`config.mk`:
```
export PLATFORM = asap7
export DESIGN_NAME = uart_rx_byte
export DESIGN_NICKNAME = d
export VERILOG_FILES = /design/src/rtl/uart_rx_byte.sv
export SDC_FILE = /design/constraint.sdc
export NUM_CORES = 1
export LEC_CHECK = 0
export BUFFER_PORTS_ARGS = -buffer_cell BUFx2_ASAP7_75t_R
export CELL_PAD_IN_SITES_DETAIL_PLACEMENT = 1
export CELL_PAD_IN_SITES_GLOBAL_PLACEMENT = 1
export CORE_ASPECT_RATIO = 1.75
export CORE_MARGIN = 1.5
export CORE_UTILIZATION = 54
export CORNER = WC
export DETAILED_ROUTE_END_ITERATION = 8
export PLACE_DENSITY_LB_ADDON = 0.3
export SYNTH_ARGS = -nofsm -noshare
export SYNTH_HDL_FRONTEND = slang
export SYNTH_SLANG_ARGS = --single-unit
```
`constraint.sdc`:
```
# times in ps, capacitances in fF
create_clock -name clk -period 750 [get_ports clk]
set_clock_uncertainty 15 [all_clocks]
set_input_delay 150 -clock clk [delete_from_list [all_inputs] [get_ports clk]]
set_output_delay 150 -clock clk [all_outputs]
set_load 1 [all_outputs]
```
`src/rtl/uart_rx_byte.sv`:
```
// 8N1 UART receiver: 2-FF synchroniser, mid-bit sampling, false-start rejection
// and break hold. One byte plus a one-cycle w_flag per correctly framed character.
module uart_rx_byte #(
    parameter int unsigned CLKS_PER_BIT = 868
) (
    input  logic       clk,
    input  logic       rst_n,
    input  logic       rx,
    output logic [7:0] byte_out,
    output logic       w_flag,
    output logic       busy,
    output logic       frame_err
);

    localparam int unsigned HALF_BIT  = CLKS_PER_BIT / 2;
    localparam logic [15:0] BIT_LAST  = 16'(CLKS_PER_BIT - 1);
    localparam logic [15:0] HALF_LAST = 16'(HALF_BIT - 1);

    typedef enum logic [2:0] {
        IDLE,
        START,
        DATA,
        STOP,
        BREAK_HOLD
    } state_t;

    state_t      state;
    logic        rx_meta;
    logic        rx_s;
    logic [15:0] baud_cnt;
    logic [2:0]  bit_idx;
    logic [7:0]  shreg;

    // Flops preset to 1 so reset looks like an idle line, not a start edge.
    always_ff @(posedge clk or negedge rst_n) begin
        if (!rst_n) begin
            rx_meta <= 1'b1;
            rx_s    <= 1'b1;
        end else begin
            rx_meta <= rx;
            rx_s    <= rx_meta;
        end
    end

    always_ff @(posedge clk or negedge rst_n) begin
        if (!rst_n) begin
            state     <= IDLE;
            baud_cnt  <= '0;
            bit_idx   <= '0;
            shreg     <= '0;
            byte_out  <= '0;
            w_flag    <= 1'b0;
            frame_err <= 1'b0;
            busy      <= 1'b0;
        end else begin
            w_flag    <= 1'b0;
            frame_err <= 1'b0;
            case (state)
                IDLE: begin
                    baud_cnt <= '0;
                    if (!rx_s) begin
                        state <= START;
                        busy  <= 1'b1;
                    end
                end
                START: begin
                    if (baud_cnt == HALF_LAST) begin
                        baud_cnt <= '0;
                        if (!rx_s) begin
                            state   <= DATA;
                            bit_idx <= '0;
                        end else begin
                            state <= IDLE;
                            busy  <= 1'b0;
                        end
                    end else begin
                        baud_cnt <= baud_cnt + 16'd1;
                    end
                end
                DATA: begin
                    if (baud_cnt == BIT_LAST) begin
                        baud_cnt       <= '0;
                        shreg[bit_idx] <= rx_s;
                        if (bit_idx == 3'd7) begin
                            state <= STOP;
                        end else begin
                            bit_idx <= bit_idx + 3'd1;
                        end
                    end else begin
                        baud_cnt <= baud_cnt + 16'd1;
                    end
                end
                STOP: begin
                    if (baud_cnt == BIT_LAST) begin
                        baud_cnt <= '0;
                        if (rx_s) begin
                            byte_out <= shreg;
                            w_flag   <= 1'b1;
                            state    <= IDLE;
                            busy     <= 1'b0;
                        end else begin
                            frame_err <= 1'b1;
                            state     <= BREAK_HOLD;
                        end
                    end else begin
                        baud_cnt <= baud_cnt + 16'd1;
                    end
                end
                // A held-low line must not be re-decoded as a stream of 8'h00 frames.
                BREAK_HOLD: begin
                    baud_cnt <= '0;
                    if (rx_s) begin
                        state <= IDLE;
                        busy  <= 1'b0;
                    end
                end
                default: begin
                    state <= IDLE;
                    busy  <= 1'b0;
                end
            endcase
        end
    end

endmodule

```
# After elaboration in Yosys (flattened, before gate mapping)
# Cells that the tools add are included.
# classes
bitwise_logic	1
add_sub_neg	2
eq_ne	15
mux	31
reduce_logical	11
order_cmp	2
# op_table
op	count
$pmux W16 S3	1
$mux W3	11
$mux W16	2
$add A16 B1 Y16 const B	1
$eq A16 B10 Y1 const B	1
$eq A16 B9 Y1 const B	1
$ne A2 B2 Y1 const B	8
$pmux W3 S5	1
$mux W1	11
$bwmux W8	1
$eq A3 B2 Y1 const B	2
$eq A3 B3 Y1 const B	2
$pmux W3 S2	1
$reduce_and A6 Y1	1
$pmux W1 S5	1
$reduce_and A5 Y1	1
$lt A3 B4 Y1 const B	1
$reduce_and A4 Y1	1
$reduce_or A2 Y1	2
$add A3 B1 Y3 const B	1
$demux W1 S3	1
$eq A3 B1 Y1 const B	1
$ge A3 B1 Y1 const B	1
$logic_not A3 Y1	1
7 further kinds	7
# word_totals
out_inout_bits	11
ff_bits	43
inputBits	3
wordCells	72

# Depth between registers and ports, before layout
# Gate-level depths: netlist (run 1).
# logic_depth
word_depth	5
ltp_mapped	8
ltp_nobuf	5

# Worst setup path after synthesis (run 1)
# OpenSTA, ideal clock, no wires.
# synth_timing
path_type	register to register
start	reg baud_cnt[2]
end	reg baud_cnt[15]
setup_time_ps	33.1
period_less_slack_ps	510.6
stages_incl_launch_ff	7
path_buffers	1
arrival_ps	462.5
required_time_ps	701.9
slack_ps	239.4
cell_sequence	DFFASRHQNx1 > OR4x1 > OR5x1 > BUFx2 > OR5x1 > XOR2x2 > AND2x4
# synth_between
elab_chain_len	3
elab_cells_between_ends	6
classes_between	add/sub (1); eq/ne (2); mux (3)
# synth_lines
item	line	source
start: declaration	30	logic [15:0] baud_cnt;
start signal: assignment	77	baud_cnt <= baud_cnt + 16'd1;
start signal: assignment	90	baud_cnt <= baud_cnt + 16'd1;
start signal: assignment	106	baud_cnt <= baud_cnt + 16'd1;
$add A16 B1 Y16, or another cell as far along	77, 90, 106	
$mux W16 (on tied branches)	81, 94, 67	
$pmux W16 S3 (*)	58	case (state)
# Every way passes the cells marked *; elsewhere a longest branch is shown, timed or not.
# A chain may end at the register's enable or synchronous reset.

# Final worst setup path (run 1)
# layout_timing
start	reg baud_cnt[2]
end	reg baud_cnt[5]
# Same word-level chain as after synthesis.

==> impl_metrics.py, run 1 <==
metrics = {
    "outcome": {
        "status": "complete, no violations",
    },
    "global_routing": {
        "grt_max_degree": 24,
        "grt_overflow_total": 0,
        "grt_pass1_wl_um": 1047,
        "grt.total_usage_pct": 6.748,
        "grt_pass1_vias": 2244,
    },
    "power_and_ir_drop": {
        "power.share.clock_pct": 43.7,
        "p_sw_uw": 21.89,
        "p_leak_nw": 430.8,
        "p_total_uw": 60.95,
        "seqPwrFrac_pct": 50.8,
        "cellPowerDensity_nw_per_um2": 1561,
        "swShare_pct": 35.91,
        "intPower_uw": 38.63,
        "ir_worst_vdd_uv": 557.1,
        "comb_power_share_pct": 5.5,
    },
    "clocking": {
        "cts_resized": 0,
        "hold_buffers": 0,
        "clk_pin_slew_ps": 67,
        "htreeDepth": 2,
        "cts-buffers-inserted": 5,
        "ctsRootBufferMaster": "BUFx2",
        "post-cts-setup-buffers": 0,
        "clock-sinks": 43,
        "insertion_delay_ps": 89,
        "max-clock-path-buffers": 2,
        "cts_tree": "done",
    },
    "synthesis": {
        "ys_seq_area_share_pct": 47.23,
        "avgSynthCellArea_um2": 0.1488,
        "synth-main-ff-cell": "DFFASRHQNx1",
        "synth_area_leaders": "DFFASRHQNx1 (47%), NAND2x1 (5.6%), OA21x2 (5.0%)",
        "synthDominantCellAreaShare_pct": 47.23,
        "yosysWarnings": 1,
        "synth_cell_types": 29,
        "synth-async-reset-ratio_pct": 100.0,
        "post-synth-top-area-cell": "DFFASRHQNx1",
        "synthTopCellsByCount": "DFFASRHQNx1 (43), INVx1 (22), NAND2x1 (22), OA21x2 (17), OR3x1 (16)",
        "yosysMostFrequentCell": "DFFASRHQNx1",
        "syn_inst": 232,
        "syn-cell-area_um2": 34.51,
        "synth_seq_cells": 43,
    },
    "detailed_routing": {
        "remaining_drc_errors": 0,
        "wirelength_um": 639,
        "drtAntennaViolNets": 0,
        "dr_total_vias": 2280,
        "dr.pass1.iters": 4,
        "routed_via_density": 6.351,
        "drt_iter0_markers": 104,
        "wl_per_cell_um": 1.780,
    },
    "critical_path": {
        "critPathKind": "reg2reg",
        "worst-path-stages": 5,
        "critPathLaunchType": "flop",
        "rr_startpoint": "baud_cnt[2]",
        "timing.rr.end": "baud_cnt[5]",
        "cp_data_required_time_ps": 793,
        "ff2ff_setup_slack_ps": 159,
        "cp-end-kind": "flop",
        "cp_max_fo": 17,
        "crit_arrival_ps": 634,
        "rr_worst_depth": 5,
        "critical_path.cell_chain": "AND4x1, NAND2x1, OA211x2, OR3x1, AND3x2",
        "crit_family": "simple AND/OR/NAND/NOR gates",
        "critPathLaunch": "baud_cnt[2]",
        "crit_end": "baud_cnt[5]",
        "critPathMaxStageDelay_ps": 138,
        "crit_buf_inv": 0,
        "cp_slowest_cell": "DFFASRHQNx1",
    },
    "placement": {
        "port_buffers": 13,
        "placed_cell_area_um2": 38.39,
        "place_congestion": 0.5325,
        "dp_hpwl_um": 495.4,
        "dp.cells": 351,
    },
    "sta": {
        "fin_crit_ps": 590.7,
        "setup_viol": 0,
        "hold_viol": 0,
        "slew_headroom_pct": 26.75,
        "period_share_pct": 78.76,
        "drv_slew": 0,
        "max_clock_freq_mhz": 1693,
        "rsz0062_at_grt": "false",
        "tightest_slew_ps": 234.4,
        "fin_tns_setup_ps": 0,
    },
    "final_layout": {
        "fin_nets": 285,
        "utilization_pct": 63.49,
        "areaGrowthSynthToFinish_pct": 13.14,
        "antenna_cells": 0,
        "postLayoutCellArea_um2": 39.05,
        "drive_gt1_share_pct": 24.73,
        "post_layout_nonfiller_instances": 359,
    },
    "die": {
        "io-pin-count": 14,
        "die_area_um2": 122.8,
        "die_h_um": 13.58,
        "core_um2": 61.50,
        "start_util_pct": 56.12,
        "num_rows": 38,
        "die_w_um": 9.043,
    },
    "hold_path": {
        "min_path_type": "in2reg",
    },
    "run": {
        "maxCapViolCount": 0,
    },
}
-- layer usage --
layer	global-route usage (%)	up-vias	wire, um
M7	0	-	0
M4	1.547	14	30
M5	1.889	0	12
M3	16.73	79	391
M2	12.06	1331	205
M6	0	0	0
M1	-	856	-
-- cell type report --
class,count,area (um2)
tie,43,1.881
fill,442,22.45
tap,76,2.216
multi-input combinational,153,16.01
clock inverter,3,0.2916
inverter,22,0.9623
sequential,43,16.30
clock buffer,5,0.3645
timing repair buffer,14,1.021
-- worst reg2reg max path, stage delays in order (launching register included) --
cell,delay [ps]
DFFASRHQNx1,138
AND4x1,48
NAND2x1,102
OA211x2,79
OR3x1,102
AND3x2,79
-- worst min-delay path by stage --
| stage | start | endpoint | slack [ps] | depth (start not counted) |
|---|---|---|---|---|
| finish | rx | rx_meta | 36 | 1 |
| global route | rx | rx_meta | 27 | 1 |
| CTS | rx | rx_meta | 33 | 1 |
| detailed placement | rx_meta | rx_s | 53 | 1 |
| global placement | rx_meta | rx_s | 52 | 1 |
| floorplan | rx_meta | rx_s | 52 | 1 |
-- logic make-up (layout without fill, tap and decap cells) --
group | after synthesis | in the layout | synth area share (%)
flip-flops | 43 | 43 | 47.23
AND/OR/NAND/NOR | 103 | 103 | 29.24
buffers and inverters | 35 | 44 | 6.253
other | 1 | 43 | 0.1267
AO/OA/AOI/OAI | 42 | 42 | 13.43
XOR/XNOR | 8 | 8 | 3.718
-- sequential cells by signal (all words and copies together), names as in the netlist --
register,count
state,3
frame_err,1
shreg,8
byte_out,8
busy,1
w_flag,1
bit_idx,3
baud_cnt,16
rx_s,1
rx_meta,1
-- layout by cell type, fill, tap and decap left out, types with 5 or more instances in the layout --
cell         instances
DFFASRHQNx1         43
TIEHIx1             43
INVx1               22
NAND2x1             22
BUFx2               19
OA21x2              17
OR3x1               16
OAI21x1             14
AND3x1              12
OR4x1               10
NOR2x1               7
XOR2x2               7
AND2x4               7
AND4x1               6
OR5x1                6
OR2x2                5
-- power groups by stage --
stage	sequential, mW	clock (mW)	combinational (mW)
after floorplan	0.0319	0	0.00221
after global placement	0.0320	0	0.00325
after detailed placement	0.0320	0	0.00328
after CTS	0.0310	0.0272	0.00328
after global routing	0.0310	0.0286	0.00362
final	0.0310	0.0266	0.00334
-- stage by stage --
stage / setup WS [ps] / hold slack (ps)
2_1_floorplan: 239.4 / 52.23
3_3_place_gp: 180.9 / 52.31
3_5_place_dp: 171.3 / 53.43
4_1_cts: 162.6 / 33.42
5_1_grt: 145.1 / 27.10
6_report: 159.3 / 36.01
Power figures use the tool's default switching activity.
==> run 2, diff against run 1 <==
--- a/config.mk
+++ b/config.mk
@@ -5,12 +5,13 @@
 export SDC_FILE = /design/constraint.sdc
 export NUM_CORES = 1
 export LEC_CHECK = 0
+export ABC_AREA = 1
 export BUFFER_PORTS_ARGS = -buffer_cell BUFx2_ASAP7_75t_R
 export CELL_PAD_IN_SITES_DETAIL_PLACEMENT = 1
 export CELL_PAD_IN_SITES_GLOBAL_PLACEMENT = 1
 export CORE_ASPECT_RATIO = 1.75
 export CORE_MARGIN = 1.5
-export CORE_UTILIZATION = 54
+export CORE_UTILIZATION = 50
 export CORNER = WC
 export DETAILED_ROUTE_END_ITERATION = 8
 export PLACE_DENSITY_LB_ADDON = 0.3
==> constraint.sdc (replaced) <==
# times in ps, capacitances in fF
create_clock -name clk -period 595 [get_ports clk]
set_clock_uncertainty 15 [all_clocks]
set_input_delay 119 -clock clk [delete_from_list [all_inputs] [get_ports clk]]
set_output_delay 119 -clock clk [all_outputs]
set_load 1 [all_outputs]
==> impl_metrics.py, run 2 <==
metrics = {
    "detailed_routing": {
        "dr_total_vias": 2548,
        "wl_per_cell_um": 1.688,
        "remaining_drc_errors": 0,
        "wirelength_um": 763,
        "drt_iter0_markers": 22,
        "drtAntennaViolNets": 0,
        "routed_via_density": 5.637,
        "dr.pass1.iters": 3,
    },
    "final_layout": {
        "mostFrequentLayoutCells": "NAND2x1 (47), INVx1 (44), DFFASRHQNx1 (43), TIEHIx1 (43), NOR2x1 (35)",
        "largest_reg_flops": 16,
        "drive_gt1_share_pct": 22.53,
        "postLayoutCellArea_um2": 47.85,
        "utilization_pct": 57.82,
        "final_common_cell": "NAND2x1",
        "fin_nets": 366,
        "areaGrowthSynthToFinish_pct": 11.52,
        "largest-register": "baud_cnt",
        "antenna_cells": 0,
        "post_layout_nonfiller_instances": 452,
        "reg_top3": "baud_cnt x16, byte_out x8, shreg x8",
    },
    "clocking": {
        "post-cts-setup-buffers": 0,
        "clk_pin_slew_ps": 38,
        "cts_tree": "done",
        "clock-sinks": 43,
        "insertion_delay_ps": 83,
        "cts_resized": 0,
        "max-clock-path-buffers": 2,
        "cts-buffers-inserted": 5,
        "hold_buffers": 0,
        "ctsRootBufferMaster": "BUFx4",
        "htreeDepth": 2,
    },
    "die": {
        "core_um2": 82.76,
        "die_w_um": 10.00,
        "die_h_um": 15.25,
        "io-pin-count": 14,
        "start_util_pct": 51.85,
        "num_rows": 44,
        "die_area_um2": 152.6,
    },
    "synthesis": {
        "synthDominantCellAreaShare_pct": 37.99,
        "yosysWarnings": 1,
        "synth_area_leaders": "DFFASRHQNx1 (38%), NAND2x1 (9.6%), OAI21x1 (8.4%)",
        "syn_inst": 308,
        "synth_compound_area_share_pct": 12.84,
        "synth-main-ff-cell": "DFFASRHQNx1",
        "ys_seq_area_share_pct": 37.99,
        "synth_cell_types": 29,
        "syn-cell-area_um2": 42.91,
        "synthAdderAreaFrac_pct": 0,
        "synth_seq_cells": 43,
        "avgSynthCellArea_um2": 0.1393,
        "synth_comb_area_leader": "simple AND/OR/NAND/NOR gates",
        "synthXorXnorAreaFrac_pct": 2.616,
        "synthSimpleGateAreaFrac_pct": 37.92,
        "synth-async-reset-ratio_pct": 100.0,
        "yosysMostFrequentCell": "NAND2x1",
        "post-synth-top-area-cell": "DFFASRHQNx1",
        "synthTopCellsByCount": "NAND2x1 (47), INVx1 (44), DFFASRHQNx1 (43), NOR2x1 (35), OAI21x1 (31)",
    },
    "global_routing": {
        "grt_overflow_total": 0,
        "grt_pass1_wl_um": 1260,
        "grt_pass1_vias": 2686,
        "grt_max_degree": 36,
        "grt.total_usage_pct": 6.630,
    },
    "critical_path": {
        "crit_buf_inv": 0,
        "cp-end-kind": "flop",
        "cp_data_required_time_ps": 630,
        "cp_slowest_cell": "DFFASRHQNx1",
        "critPathMaxStageDelay_ps": 147,
        "critPathKind": "reg2reg",
        "cp_max_fo": 12,
        "critPathLaunchType": "flop",
        "crit_arrival_ps": 537,
        "critical_path.cell_chain": "NOR2x2, AND2x2, NAND2x2, NOR2x1, OAI21x1, NOR2x2, NOR2x1",
        "crit_family": "simple AND/OR/NAND/NOR gates",
    },
    "placement": {
        "dp_hpwl_um": 633,
        "pre_cts_ws_ps": 94.12,
        "port_buffers": 13,
        "place_congestion": 0.5163,
        "placed_cell_area_um2": 47.12,
        "dp.cells": 444,
    },
    "sta": {
        "rsz0062_at_grt": "false",
        "setup_viol": 0,
        "slew_headroom_pct": 23.79,
        "hold_viol": 0,
        "fin_crit_ps": 501.5,
        "period_share_pct": 84.28,
        "fin_ws_ps": 93.55,
        "drv_slew": 0,
        "fin_tns_setup_ps": 0,
        "max_clock_freq_mhz": 1994,
        "tightest_slew_ps": 243.9,
    },
    "run": {
        "maxCapViolCount": 0,
    },
    "power_and_ir_drop": {
        "cellPowerDensity_nw_per_um2": 1675,
        "p_leak_nw": 525.1,
        "ir_worst_vdd_uv": 953.8,
    },
    "outcome": {
        "status": "complete, no violations",
    },
    "hold_path": {
        "min_path_type": "in2reg",
    },
}
[run 2: path summary, 6_finish.rpt]
path / from / cells past startpoint / slack [ps] / end
max: baud_cnt[7] / 7 / 94 / baud_cnt[10]
max reg2reg: baud_cnt[7] / 7 / 94 / baud_cnt[10]
min: rx / 1 / 16 / rx_meta
min reg2reg: rx_meta / 1 / 51 / rx_s
max in group asynchronous: rst_n / 2 / 356 / baud_cnt[13]
min in group asynchronous: rst_n / 1 / 66 / byte_out[2]
[run 2: through the flow]
| stage | power [mW] | hold WS (ps) |
|---|---|---|
| floorplan | 0.04308 | 52.23 |
| global placement | 0.04466 | 52.59 |
| detailed placement | 0.04468 | 54.07 |
| CTS | 0.08100 | 14.46 |
| global route | 0.08354 | 10.84 |
| finish | 0.08016 | 15.75 |
[run 2: cell families (layout without fill, tap and decap cells)]
| kind of cell | count (synthesis) | count (layout) |
|---|---|---|
| other | 1 | 43 |
| buffers and inverters | 60 | 74 |
| XOR/XNOR | 7 | 7 |
| flip-flops | 43 | 43 |
| AND/OR/NAND/NOR | 149 | 149 |
| AO/OA/AOI/OAI | 48 | 48 |
[run 2: where the power goes]
group          internal [mW]  leakage, nW  switching [mW]  total (mW)
Clock                 0.0143         11.3          0.0223      0.0367
Sequential            0.0388         83.8        0.000254      0.0391
Combinational       0.000521          430         0.00343     0.00438
[run 2: layout make-up]
| type | instances | area (um2) |
|---|---|---|
| clock buffers | 6 | 0.5832 |
| flip-flops and latches | 43 | 16.30 |
| clock inverters | 2 | 0.1458 |
| well taps | 88 | 2.566 |
| tie cells | 43 | 1.881 |
| fillers | 618 | 34.90 |
| inverters | 51 | 2.377 |
| multi-input cells | 204 | 22.91 |
| repair buffers | 15 | 1.094 |
[run 2: worst register-to-register path, stage delays in order (launching register included)]
cell	delay (ps)
DFFASRHQNx1	147
NOR2x2	46
AND2x2	47
NAND2x2	21
NOR2x1	26
OAI21x1	42
NOR2x2	93
NOR2x1	32
[run 2: metal layers]
layer | wire, um | part of all wire [%] | vias up | global-route usage (%)
M1 | - | - | 1004 | -
M2 | 225 | 29 | 1477 | 10.26
M3 | 496 | 65 | 57 | 17.62
M4 | 25 | 3.3 | 10 | 1.471
M5 | 15 | 2.0 | 0 | 1.848
M6 | 0 | 0 | 0 | 0
M7 | 0 | 0 | - | 0
